## config.mk

```make
export PLATFORM = asap7
export DESIGN_NAME = unary_add_1_4_6
export DESIGN_NICKNAME = d
export VERILOG_FILES = /design/src/rtl/unary_add_1_4_6.sv
export SDC_FILE = /design/constraint.sdc
export NUM_CORES = 1
export LEC_CHECK = 0
export BUFFER_PORTS_ARGS = -buffer_cell BUFx2_ASAP7_75t_R
export CAP_MARGIN = 40
export CORE_AREA = 1 1 5.1 5.3
export CORNER = BC
export CTS_BUF_LIST = BUFx4_ASAP7_75t_R
export DETAILED_ROUTE_END_ITERATION = 8
export DIE_AREA = 0 0 6.1 6.3
export PLACE_DENSITY = 0.68
export SYNTH_ARGS = -nofsm -noshare
export SYNTH_HDL_FRONTEND = slang
export SYNTH_SLANG_ARGS = --single-unit
```

## constraint.sdc

```tcl
# times in ps, capacitances in fF
create_clock -name clk -period 225 [get_ports clk]
set_clock_uncertainty 15 [all_clocks]
set_input_delay 33.75 -clock clk [delete_from_list [all_inputs] [get_ports clk]]
set_output_delay 33.75 -clock clk [all_outputs]
set_load 5 [all_outputs]
```

## src/rtl/unary_add_1_4_6.sv

```systemverilog
// Serial unary (thermometer) adder: accumulates A+B in read mode, emits the total as a run of ones in write mode.
// Optional macro UNARY_ADD_SAT_EN: saturate at 63 with a sticky C; default build wraps mod 64 with a one-cycle C pulse.
module unary_add_1_4_6 (
    input  logic clk,
    input  logic rst_n,
    input  logic A,
    input  logic B,
    input  logic en,
    input  logic read_or_write,
    output logic dout,
    output logic C
);

    logic [5:0] r_cnt;
    logic       r_dout;
    logic       r_c;

    logic [6:0] w_sum;
    logic       w_ovf;
    logic       w_nonzero;

    // Seven-bit sum so the carry out of the 6-bit count is the overflow condition.
    assign w_sum     = {1'b0, r_cnt} + {6'b0, A} + {6'b0, B};
    assign w_ovf     = w_sum[6];
    assign w_nonzero = (r_cnt != 6'd0);

    always_ff @(posedge clk) begin
        if (!rst_n) begin
            r_cnt  <= 6'd0;
            r_dout <= 1'b0;
            r_c    <= 1'b0;
        end else if (!en) begin
            r_dout <= 1'b0;
        end else if (!read_or_write) begin
            r_dout <= 1'b0;
`ifdef UNARY_ADD_SAT_EN
            if (w_ovf) begin
                r_cnt <= 6'd63;
                r_c   <= 1'b1;
            end else begin
                r_cnt <= w_sum[5:0];
            end
`else
            r_cnt <= w_sum[5:0];
            r_c   <= w_ovf;
`endif
        end else begin
            // A and B are deliberately unused while emitting.
            if (w_nonzero) begin
                r_dout <= 1'b1;
                r_cnt  <= r_cnt - 6'd1;
            end else begin
                r_dout <= 1'b0;
            end
`ifndef UNARY_ADD_SAT_EN
            r_c <= 1'b0;
`endif
        end
    end

    assign dout = r_dout;
    assign C    = r_c;

endmodule

```

## asap7_excerpts/config.mk

```make
# Excerpt of asap7/config.mk
# The design's config.mk overrides what is set with ?=.
export DONT_USE_CELLS          = *x1p*_ASAP7* *xp*_ASAP7*
export DONT_USE_CELLS          += SDF* ICG*
export IO_PLACER_H             ?= M4
export IO_PLACER_V             ?= M5
export MIN_ROUTING_LAYER       ?= M2
export MIN_CLK_ROUTING_LAYER   ?= M4
export MAX_ROUTING_LAYER       ?= M7
```

## asap7_excerpts/tech.lef

```lef
# Excerpt of asap7/lef/asap7_tech_1x_201209.lef
LAYER M2
  TYPE ROUTING ;
  DIRECTION HORIZONTAL ;
  WIDTH 0.018 ;
  PITCH 0.045 0.036 ;
END M2
LAYER M3
  TYPE ROUTING ;
  DIRECTION VERTICAL ;
  PITCH 0.036 ;
  WIDTH 0.018 ;
END M3
LAYER M4
  TYPE ROUTING ;
  DIRECTION HORIZONTAL ;
  PITCH 0.048 ;
  WIDTH 0.024 ;
END M4
LAYER M5
  TYPE ROUTING ;
  DIRECTION VERTICAL ;
  PITCH 0.048 ;
  WIDTH 0.024 ;
END M5
LAYER M6
  TYPE ROUTING ;
  DIRECTION HORIZONTAL ;
  PITCH 0.064 ;
  WIDTH 0.032 ;
END M6
LAYER M7
  TYPE ROUTING ;
  DIRECTION VERTICAL ;
  PITCH 0.064 ;
  WIDTH 0.032 ;
  TYPE ROUTING ;
  DIRECTION VERTICAL ;
END M7
# Excerpt of asap7/lef/asap7sc7p5t_28_R_1x_220121a.lef
SITE asap7sc7p5t
  CLASS CORE ;
  SIZE 0.054 BY 0.270 ;
END asap7sc7p5t
```

## asap7_excerpts/setRC.tcl

```tcl
# Excerpt of asap7/setRC.tcl
# Resistance in kohm and capacitance in fF, per um of wire. Final timing uses extracted values instead.
set_layer_rc -layer M2 -resistance 4.62311E-02 -capacitance 1.84542E-01
set_layer_rc -layer M3 -resistance 3.63251E-02 -capacitance 1.53955E-01
set_layer_rc -layer M4 -resistance 2.03083E-02 -capacitance 1.89434E-01
set_layer_rc -layer M5 -resistance 1.93005E-02 -capacitance 1.71593E-01
set_layer_rc -layer M6 -resistance 1.18619E-02 -capacitance 1.76146E-01
set_layer_rc -layer M7 -resistance 1.25311E-02 -capacitance 1.47030E-01
set_wire_rc -signal -resistance 3.23151E-02 -capacitance 1.73323E-01
set_wire_rc -clock -resistance 5.13971E-02 -capacitance 1.44549E-01
```

## asap7_excerpts/cells.lib

```liberty
/* Excerpt of the cell library that the flow read, with its values unchanged. Cells: for some kinds
   of gate, the type with the most total area after synthesis (run 1). Some cells of the worst setup
   path after synthesis (run 1) are included. Some of that path's arcs have their delay table, in
   full. Units and nominal conditions, the same in each file, are given once. Other cells,
   attributes and tables are omitted. */
/* asap7/lib/NLDM/asap7sc7p5t_AO_RVT_FF_nldm_211120.lib.gz */
library (asap7sc7p5t_AO_RVT_FF_nldm_211120) {
  delay_model : table_lookup;
  capacitive_load_unit (1,ff);
  leakage_power_unit : "1pW";
  time_unit : "1ps";
  voltage_unit : "1V";
  nom_temperature : 0;
  nom_voltage : 0.77;
  operating_conditions (PVT_0P77V_0C) {
    process : 1;
    temperature : 0;
    voltage : 0.77;
  }
  lu_table_template (delay_template_7x7_x1) {
    variable_1 : input_net_transition;
    variable_2 : total_output_net_capacitance;
  }
  cell (AO21x1_ASAP7_75t_R) {
    area : 0.08748;
    leakage_power () {
      value : 82.0151;
    }
    pin (Y) {
      direction : output;
      function : "(A1 * A2) + (B)";
      max_capacitance : 46.08;
    }
    pin (A1) {
      direction : input;
      capacitance : 0.620008;
      rise_capacitance : 0.620008;
      fall_capacitance : 0.611597;
    }
    pin (A2) {
      direction : input;
      capacitance : 0.634173;
      rise_capacitance : 0.634173;
      fall_capacitance : 0.634001;
    }
    pin (B) {
      direction : input;
      capacitance : 0.634463;
      rise_capacitance : 0.626818;
      fall_capacitance : 0.634463;
    }
  }
  cell (AOI21x1_ASAP7_75t_R) {
    area : 0.11664;
    pin (Y) {
      direction : output;
      function : "(!A1 * !B) + (!A2 * !B)";
      max_capacitance : 23.04;
      timing () {
        related_pin : "A1";
        timing_sense : negative_unate;
        timing_type : combinational;
        cell_rise (delay_template_7x7_x1) {
          index_1 ("5, 10, 20, 40, 80, 160, 320");
          index_2 ("0.36, 0.72, 1.44, 2.88, 5.76, 11.52, 23.04");
          values ( \
            "5.96814, 7.00437, 8.97875, 12.7661, 20.1556, 34.7842, 63.9627", \
            "6.90835, 8.06032, 10.0689, 13.8955, 21.3279, 36.0135, 65.1987", \
            "8.19471, 9.52115, 11.8893, 16.1288, 23.6446, 38.3999, 67.5834", \
            "10.0914, 11.7436, 14.5985, 19.5889, 28.0893, 42.9824, 72.2318", \
            "12.8026, 14.9031, 18.5292, 24.7752, 35.0048, 51.9836, 82.2085", \
            "16.9301, 19.694, 24.4606, 32.3027, 45.0723, 65.3918, 100.019", \
            "23.0616, 26.7893, 33.0203, 43.1364, 59.5542, 85.3671, 126.967" \
          );
        }
      }
    }
    pin (A1) {
      direction : input;
      capacitance : 1.23979;
      rise_capacitance : 1.22328;
      fall_capacitance : 1.23979;
    }
    pin (A2) {
      direction : input;
      capacitance : 1.08977;
      rise_capacitance : 1.08884;
      fall_capacitance : 1.08977;
    }
    pin (B) {
      direction : input;
      capacitance : 1.24162;
      rise_capacitance : 1.24162;
      fall_capacitance : 1.23913;
    }
  }
}
/* asap7/lib/NLDM/asap7sc7p5t_INVBUF_RVT_FF_nldm_220122.lib.gz */
library (asap7sc7p5t_INVBUF_RVT_FF_nldm_211120) {
  lu_table_template (delay_template_7x7_x1) {
    variable_1 : input_net_transition;
    variable_2 : total_output_net_capacitance;
  }
  cell (BUFx4f_ASAP7_75t_R) {
    area : 0.11664;
    pin (Y) {
      direction : output;
      function : "A";
      max_capacitance : 184.32;
      timing () {
        related_pin : "A";
        timing_sense : positive_unate;
        timing_type : combinational;
        cell_fall (delay_template_7x7_x1) {
          index_1 ("5, 10, 20, 40, 80, 160, 320");
          index_2 ("2.88, 5.76, 11.52, 23.04, 46.08, 92.16, 184.32");
          values ( \
            "12.8191, 15.0062, 18.7808, 25.7411, 39.3084, 66.2967, 120.204", \
            "14.5053, 16.6978, 20.4654, 27.4395, 41.0018, 67.9863, 121.897", \
            "17.5658, 19.7144, 23.497, 30.4303, 44.0261, 70.997, 124.906", \
            "22.1217, 24.4244, 28.3201, 35.3996, 48.9658, 75.9369, 129.852", \
            "28.497, 30.9928, 35.071, 42.2038, 55.8164, 82.6524, 136.587", \
            "37.385, 40.1285, 44.4614, 51.7337, 65.3104, 92.2917, 146.166", \
            "50.1911, 53.2921, 58.1079, 65.806, 79.5884, 106.472, 160.174" \
          );
        }
      }
    }
    pin (A) {
      direction : input;
      capacitance : 1.08995;
      rise_capacitance : 1.08995;
      fall_capacitance : 1.08939;
    }
  }
  cell (INVx1_ASAP7_75t_R) {
    area : 0.04374;
    leakage_power () {
      value : 32.6162;
    }
    pin (Y) {
      direction : output;
      function : "!A";
      max_capacitance : 46.08;
      timing () {
        related_pin : "A";
        timing_sense : negative_unate;
        timing_type : combinational;
        cell_rise (delay_template_7x7_x1) {
          index_1 ("5, 10, 20, 40, 80, 160, 320");
          index_2 ("0.72, 1.44, 2.88, 5.76, 11.52, 23.04, 46.08");
          values ( \
            "5.14806, 7.10554, 10.9386, 18.4988, 33.611, 63.8098, 124.057", \
            "6.61307, 8.77241, 12.5882, 20.1878, 35.2695, 65.3812, 125.717", \
            "8.68634, 11.5546, 16.0743, 23.6779, 38.7117, 68.7532, 129.057", \
            "11.5826, 15.3862, 21.4407, 30.6086, 45.8807, 76.0423, 136.01", \
            "15.5679, 20.7902, 28.861, 41.2033, 59.6935, 89.9615, 149.886", \
            "21.3729, 28.3053, 39.0587, 55.8996, 80.5968, 117.616, 178.899", \
            "30.1036, 39.2435, 53.6985, 75.924, 109.691, 159.007, 233.942" \
          );
        }
      }
    }
    pin (A) {
      direction : input;
      capacitance : 0.683716;
      rise_capacitance : 0.683678;
      fall_capacitance : 0.683716;
    }
  }
}
/* asap7/lib/NLDM/asap7sc7p5t_OA_RVT_FF_nldm_211120.lib.gz */
library (asap7sc7p5t_OA_RVT_FF_nldm_211120) {
  cell (OAI21x1_ASAP7_75t_R) {
    area : 0.11664;
    leakage_power () {
      value : 91.5746;
    }
    pin (Y) {
      direction : output;
      function : "(!A1 * !A2) + (!B)";
      max_capacitance : 46.08;
    }
    pin (A1) {
      direction : input;
      capacitance : 1.23921;
      rise_capacitance : 1.23921;
      fall_capacitance : 1.22492;
    }
    pin (A2) {
      direction : input;
      capacitance : 1.07892;
      rise_capacitance : 1.07761;
      fall_capacitance : 1.07892;
    }
    pin (B) {
      direction : input;
      capacitance : 1.37889;
      rise_capacitance : 1.37827;
      fall_capacitance : 1.37889;
    }
  }
}
/* asap7/lib/NLDM/asap7sc7p5t_SEQ_RVT_FF_nldm_220123.lib */
library (asap7sc7p5t_SEQ_RVT_FF_nldm_220123) {
  cell (DFFHQNx1_ASAP7_75t_R) {
    area : 0.2916;
    leakage_power () {
      value : 150.698;
    }
    pin (QN) {
      direction : output;
      function : "IQN";
      max_capacitance : 46.08;
    }
    pin (CLK) {
      direction : input;
      capacitance : 0.52201;
      rise_capacitance : 0.517449;
      fall_capacitance : 0.52201;
    }
    pin (D) {
      direction : input;
      capacitance : 0.62135;
      rise_capacitance : 0.62135;
      fall_capacitance : 0.619256;
    }
    ff (IQN,IQNN) {
      clocked_on : "CLK";
      next_state : "!D";
    }
  }
}
```

### Use of the excerpt's cells after synthesis (run 1)

Instances and area
* DFFHQNx1: number 8, total area 2.333 um^2
* OAI21x1: number 4, total area 0.467 um^2
* AO21x1: number 5, total area 0.437 um^2
* INVx1: number 10, total area 0.437 um^2
* AOI21x1: number 2, total area 0.233 um^2
* BUFx4f: number 1, total area 0.117 um^2
* other types (18): number 34, total area 3.543 um^2
* all cells: number 64, total area 7.567 um^2

### Cell delays on the worst setup path before layout (run 1)

Ideal clock, no wire load.

* kind: register to register
* clock arrival at the launching flip-flop: 0.0 ps

Arcs
* DFFHQNx1: pins CLK to QN, transitions rise to fall, input slew 0.0 ps, fanout 1, load capacitance 1.09 fF, arc delay 32.5 ps, output arrival 32.5 ps
* BUFx4f: pins A to Y, transitions fall to fall, input slew 15.2 ps, fanout 6, load capacitance 5.47 fF, arc delay 18.0 ps, output arrival 50.6 ps
* INVx1: pins A to Y, transitions fall to rise, input slew 10.3 ps, fanout 1, load capacitance 1.65 fF, arc delay 9.4 ps, output arrival 60.0 ps
* FAx1: pins CI to CON, transitions rise to fall, input slew 12.5 ps, fanout 4, load capacitance 2.49 fF, arc delay 20.6 ps, output arrival 80.6 ps
* OR5x1: pins E to Y, transitions fall to fall, input slew 32.8 ps, fanout 3, load capacitance 2.36 fF, arc delay 41.8 ps, output arrival 122.4 ps
* OR3x1: pins C to Y, transitions fall to fall, input slew 20.3 ps, fanout 1, load capacitance 0.63 fF, arc delay 22.1 ps, output arrival 144.4 ps
* AO21x1: pins A2 to Y, transitions fall to fall, input slew 8.2 ps, fanout 1, load capacitance 1.24 fF, arc delay 16.0 ps, output arrival 160.4 ps
* AOI21x1: pins A1 to Y, transitions fall to rise, input slew 10.0 ps, fanout 1, load capacitance 0.62 fF, arc delay 7.8 ps, output arrival 168.2 ps

* arrival: 168.2 ps
* required time: 194.9 ps
* setup slack: 26.7 ps

==> results_dict.tcl, run 1 <==
set metrics [dict create \
    status "complete, no violations" \
    whs_ps 1.50 \
    finalCritPeriodShare_pct 83.6 \
    cts.clk_slew.worst_paths_ps 10 \
    p_per_area_mw_per_mm2 17600 \
    clock_path_buffers 2 \
    drc 0 \
    swShare_pct 28.6 \
    start_util_pct 46.1 \
    worstSkewPairLatency_ps 34 \
    vias 548 \
    power_frac_clock_pct 31.8 \
    synthesis.nets 71 \
    cp.required_ps 236 \
    num_rows 15 \
    static-leakage-power_uw 0.00540 \
    cts_resized 0 \
    hold_violations 0 \
    totalWireLength_um 121 \
    dieWidth_um 6.10 \
    cts_hold_buf 0 \
    numPortBuffers 7 \
    crit_path_end_kind "flip-flop" \
    yosysUniqueCellTypes 24 \
    yosysMostFrequentCell "INVx1" \
    yosysWarnings 1 \
    nets 82 \
    crit_arrival_ps 199 \
    seq_power_share_pct 38.7 \
    hold_class "input port to flip-flop" \
    grt_pass1_vias 555 \
    grtUsageTotal_pct 4.37 \
    core_sq_um 16.4 \
    die_h_um 6.30 \
    grt_pass1_wl_um 213 \
    design_area_sq_um 9.03 \
    ir_drop_uv 4800 \
    netlist_top_cells_count "INVx1 (10), DFFHQNx1 (8), AO21x1 (5), OR3x1 (5)" \
    intPower_uw 114 \
    slew-limit-headroom_pct 83.4 \
    drtIter0Drc 5 \
    combPwrFrac_pct 29.5 \
    netlist.area_leader.share_pct 30.8 \
    worstSetupPathType "flip-flop to flip-flop" \
    tns_ps 0 \
    clock-root-buffer "BUFx4" \
    dp_hpwl_um 95.9 \
    htree_num_levels 1 \
    dieArea_sq_um 38.4 \
    worstPathMaxFanout 4 \
    rsz0062_at_grt "no" \
    drtPass1Iterations 4 \
    final_antenna_net_count 0 \
    synth-async-reset-ratio_pct 0 \
    wire_per_inst_um 1.17 \
    cts_setup_buffers 0 \
    p_switching_uw 45.4 \
    grt_max_degree 11 \
    maxCapViolations 0 \
    worstMarginPinSlew_ps 53.2 \
    numCtsBuffers 3 \
    syn_inst 64 \
    max_freq_mhz 5320 \
    avgSynthCellArea_sq_um 0.118 \
    ys_seq_elements 8 \
    synth_area_sq_um 7.57 \
    clock-sinks 8 \
    ys_seq_area_share_pct 30.8 \
    io_pins 8 \
    slew_viol_final 0 \
    globalplace.congestion 0.510 \
    tritoncts "built" \
    yosysTopAreaCell "DFFHQNx1" \
    layout-drive-gt1-share_pct 32.9 \
    areaGrowthSynthToFinish_pct 19.3 \
    fin_crit_ps 188 \
    startpoint_type "flip-flop" \
    setup_viol 0 \
    vias_per_cell 5.32 \
    place_area_sq_um 8.72 \
    synthTopCellsByArea "DFFHQNx1 (31%), OAI21x1 (6.2%), AO21x1 (5.8%), INVx1 (5.8%), OR3x1 (5.8%)" \
    ys.flop_type "DFFHQNx1" \
    overflow 0 \
    antenna_cells 0 \
]
[power groups by stage]
stage | Combinational, uW | Clock, uW | Sequential [uW]
3_5_place_dp | 46.8 | 0 | 63.0
4_1_cts | 47.0 | 50.7 | 61.5
5_1_grt | 49.0 | 52.3 | 61.6
6_report | 46.9 | 50.6 | 61.5
2_1_floorplan | 42.6 | 0 | 63.5
3_3_place_gp | 46.4 | 0 | 62.9
[layout make-up]
class | instances | area [sq um]
Timing Repair Buffer | 10 | 0.773
Tap cell | 30 | 0.875
Sequential cell | 8 | 2.33
Inverter | 10 | 0.437
Fill cell | 97 | 7.38
Clock buffer | 3 | 0.306
Multi-Input combinational cell | 42 | 4.30
[critical path: stages (launching register included)]
cell	delay, ps
DFFHQNx1	38
INVx1	12
FAx1	24
OR5x1	43
OR3x1	23
AO21x1	16
AOI21x1	8
[cells by family after synthesis]
| logic type | count (synthesis) | share of synthesized area [%] |
|---|---|---|
| and+or+nand+nor | 24 | 30.6 |
| AOI/OAI and AO/OA | 17 | 23.5 |
| buffers and inverters | 14 | 12.3 |
| DFF | 8 | 30.8 |
| adders and majority gates | 1 | 2.70 |
[metal layers]
layer / up-vias / wire, um / global-route usage [%]
M1: 237 / - / -
M2: 285 / 47 / 8.93
M3: 22 / 60 / 8.22
M4: 4 / 10 / 2.98
M5: 0 / 3 / 1.41
M6: 0 / 0 / 0
M7: - / 0 / 0
[worst paths after layout]
check                 from        to  slack, ps  cells past startpoint
hold / removal          en      dout          2                      2
setup / recovery  r_cnt[0]  r_cnt[5]         37                      6
hold reg to reg          C         C         33                      2
setup reg to reg  r_cnt[0]  r_cnt[5]         37                      6
[registers in the layout, indices dropped and copies added, names as in the netlist]
signal and cells:
C 1, dout 1, r_cnt 6
[placed cells by master, fill, tap and decap left out]
cell and n:
AO21x1 5, NAND3x1 1, BUFx4 3, FAx1 1, AOI21x1 2, NOR2x1 1, OA211x2 1, AND4x2 1
OAI21x1 4, AND3x1 3, AND4x1 1, OR3x1 5, AND2x2 1, OR2x2 1, INVx1 10, NAND2x1 4
BUFx2 7, OA21x2 4, DFFHQNx1 8, OR5x1 1, BUFx3 3, AO32x1 1, AND3x2 3, OR4x1 2
[through the flow]
| stage | setup slack [ps] | total power, uW | util (%) | instances |
|---|---|---|---|---|
| after floorplan | 26.7 | 106 | - | 64 |
| after global placement | 36.6 | 109 | 53.2 | 100 |
| after detailed placement | 34.3 | 110 | 53.2 | 100 |
| after CTS | 37.2 | 159 | 55.0 | 103 |
| after global routing | 30.5 | 163 | 55.0 | 103 |
| final | 36.9 | 159 | 55.0 | 103 |
(Power assumes the default switching activity.)
==> run 2: changes to the inputs <==
Settings changed: ABC_AREA from default to 1, CORE_AREA 1 1 5.1 5.3 to default, CORE_MARGIN from default to 1, CORE_UTILIZATION from default to 54, DIE_AREA 0 0 6.1 6.3 to default, PLACE_DENSITY 0.68 to 0.78.
Clock period 225 ps to 160 ps, I/O delays scaled along.
==> run 2 against run 1 <==
Die area up 5.6%. Critical endpoint is now r_cnt[2]. The flow now finishes with violations (negative setup slack). Count of clock-buffer cells in the layout is the same. Non-clock buffer count rose by 23. Largest power group is now combinational cells. Via count increased by 49%. Hold slack better by 3.5 ps. Clock power is 45% higher. Critical path type unchanged.
==> results_dict.tcl, run 2 <==
set metrics [dict create \
    overflow 0 \
    yosysWarnings 1 \
    grtUsageTotal_pct 6.53 \
    dieWidth_um 6.37 \
    start_util_pct 58.9 \
    core_sq_um 17.5 \
    clock_path_buffers 2 \
    wire_per_inst_um 1.32 \
    hold_class "input port to flip-flop" \
    nets 129 \
    vias_per_cell 5.46 \
    cts.clk_slew.worst_paths_ps 11 \
    place_area_sq_um 13.2 \
    top_register "r_cnt" \
    numCtsBuffers 3 \
    synth_area_sq_um 10.3 \
    vias 819 \
    dieArea_sq_um 40.6 \
    clock-sinks 8 \
    static-leakage-power_uw 0.00898 \
    drtPass1Iterations 2 \
    yosysUniqueCellTypes 25 \
    fillCellCount 93 \
    worstSetupPathType "flip-flop to flip-flop" \
    io_pins 8 \
    largest_reg_flops 6 \
    crit_path_end_kind "flip-flop" \
    netlist_top_cells_count "INVx1 (15), NAND2x1 (14), NOR2x1 (12), DFFHQNx1 (8)" \
    yosysMostFrequentCell "INVx1" \
    globalplace.congestion 0.483 \
    die_h_um 6.37 \
    layout-drive-gt1-share_pct 42.5 \
    hold_violations 0 \
    design_area_sq_um 14.1 \
    status "finished, violations left" \
    numPortBuffers 7 \
    maxCapViolations 0 \
    slew_viol_final 0 \
    fin_ws_ps -21.3 \
    ys_seq_area_share_pct 22.6 \
    startpoint_type "flip-flop" \
    cp.required_ps 172 \
    grt_pass1_vias 813 \
    grt_pass1_wl_um 335 \
    worstSkewPairLatency_ps 35 \
    worstMarginPinSlew_ps 48.3 \
    violations "negative setup slack" \
    max_freq_mhz 5520 \
    yosysTopAreaCell "DFFHQNx1" \
    synthTopCellsByArea "DFFHQNx1 (23%), NAND2x1 (12%), NOR2x1 (10%), AOI21x1 (6.8%), OAI21x1 (6.8%)" \
    num_rows 15 \
    synthesis.nets 94 \
    crit_arrival_ps 193 \
    post-place-ws_ps -34.9 \
    fin_crit_ps 181 \
    ir_drop_uv 7010 \
    drc 0 \
    fin_util_pct 80.5 \
    syn_inst 87 \
    drtIter0Drc 11 \
    ys.flop_type "DFFHQNx1" \
    tns_ps -122 \
    netlist.area_leader.share_pct 22.6 \
    final_common_cell "BUFx3" \
    antenna_cells 0 \
    grt_max_degree 7 \
    rsz0062_at_grt "yes" \
    final_antenna_net_count 0 \
    setup_viol 7 \
    areaGrowthSynthToFinish_pct 36.6 \
    worstPathMaxFanout 2 \
    ys_seq_elements 8 \
    final_cell_mix "BUFx3 (22), INVx1 (14), NAND2x1 (14)" \
    clock-root-buffer "BUFx4" \
    avgSynthCellArea_sq_um 0.118 \
    htree_num_levels 1 \
    finalCritPeriodShare_pct 113 \
    tritoncts "built" \
    dp_hpwl_um 150 \
    slew-limit-headroom_pct 84.9 \
    p_per_area_mw_per_mm2 23200 \
    totalWireLength_um 198 \
    synth-async-reset-ratio_pct 0 \
]
[run 2: cell types whose count changed after synthesis, sizes merged, moves of 4 or more]
cell	change
AND3	-5
INV	+6
NAND2	+13
AO21	-4
OR3	-5
NOR2	+12
AOI21	+4
[run 2: stage by stage]
| step | hold slack (ps) | cells | power (uW) |
|---|---|---|---|
| 6_report | 5.00 | 150 | 327 |
| 5_1_grt | 5.56 | 150 | 335 |
| 4_1_cts | 5.15 | 149 | 325 |
| 3_5_place_dp | 28.5 | 141 | 247 |
| 3_3_place_gp | 28.3 | 141 | 246 |
| 2_1_floorplan | 9.23 | 87 | 202 |
[run 2: cell families (layout without fill, tap and decap cells)]
group | Yosys count | after routing | share of synthesized area (%)
XOR/XNOR | 1 | 1 | 1.56
AO/OA/AOI/OAI | 17 | 17 | 20.8
buffers and inverters | 19 | 52 | 10.2
AND/OR/NAND/NOR | 41 | 41 | 42.9
adder cells (fa/ha/maj) | 1 | 1 | 1.98
flip-flops | 8 | 8 | 22.6
[run 2: routing by layer]
layer  part of all wire, %  wire length, um  track usage, %  vias up
M7                       0                0               0        -
M6                       0                0               0        0
M5                     1.5                3            1.77        0
M4                     4.0                8            2.45        9
M3                      57              113            14.7       27
M2                      36               72            12.5      447
M1                       -                -               -      336
[run 2: critical path, cell delays in order (launching register included)]
cell	delay (ps)
DFFHQNx1	40
INVx2	11
FAx1	17
BUFx3	20
NOR2x2	10
NOR2x1	9
AOI211x1	13
OAI21x1	13
AND2x2	17
NOR2x1	8
[run 2: final cells by class]
type / instances / area, sq um / area share (%)
sequential: 8 / 2.36 / 16.8
clock buffer: 3 / 0.306 / 2.17
timing repair buffer: 33 / 2.80 / 19.9
tap: 30 / 0.875 / 6.21
multi-input combinational: 60 / 6.98 / 49.6
inverter: 16 / 0.758 / 5.38
[run 2: timing repair]
action	CTS	global route
setup endpoints to repair	7	7
resized for setup	1	0
setup buffers	2	1
endpoints found under the hold margin	4	0
pin swaps	9	5
hold buffers	3	0
[run 2: report_power, final]
group	internal [uW]	total (uW)	switching [uW]	leakage, uW
Sequential	85.9	92.6	6.64	0.00139
Combinational	73.7	160	86.8	0.00735
Clock	44.7	73.5	28.8	0.000228
Total	204	327	122	0.00898
[run 2: final timing paths]
path,start,end,slack [ps],cells past startpoint
max,r_cnt[0],r_cnt[2],-21,9
min,en,C,5,3
max reg2reg,r_cnt[0],r_cnt[2],-21,9
min reg2reg,C,C,36,2
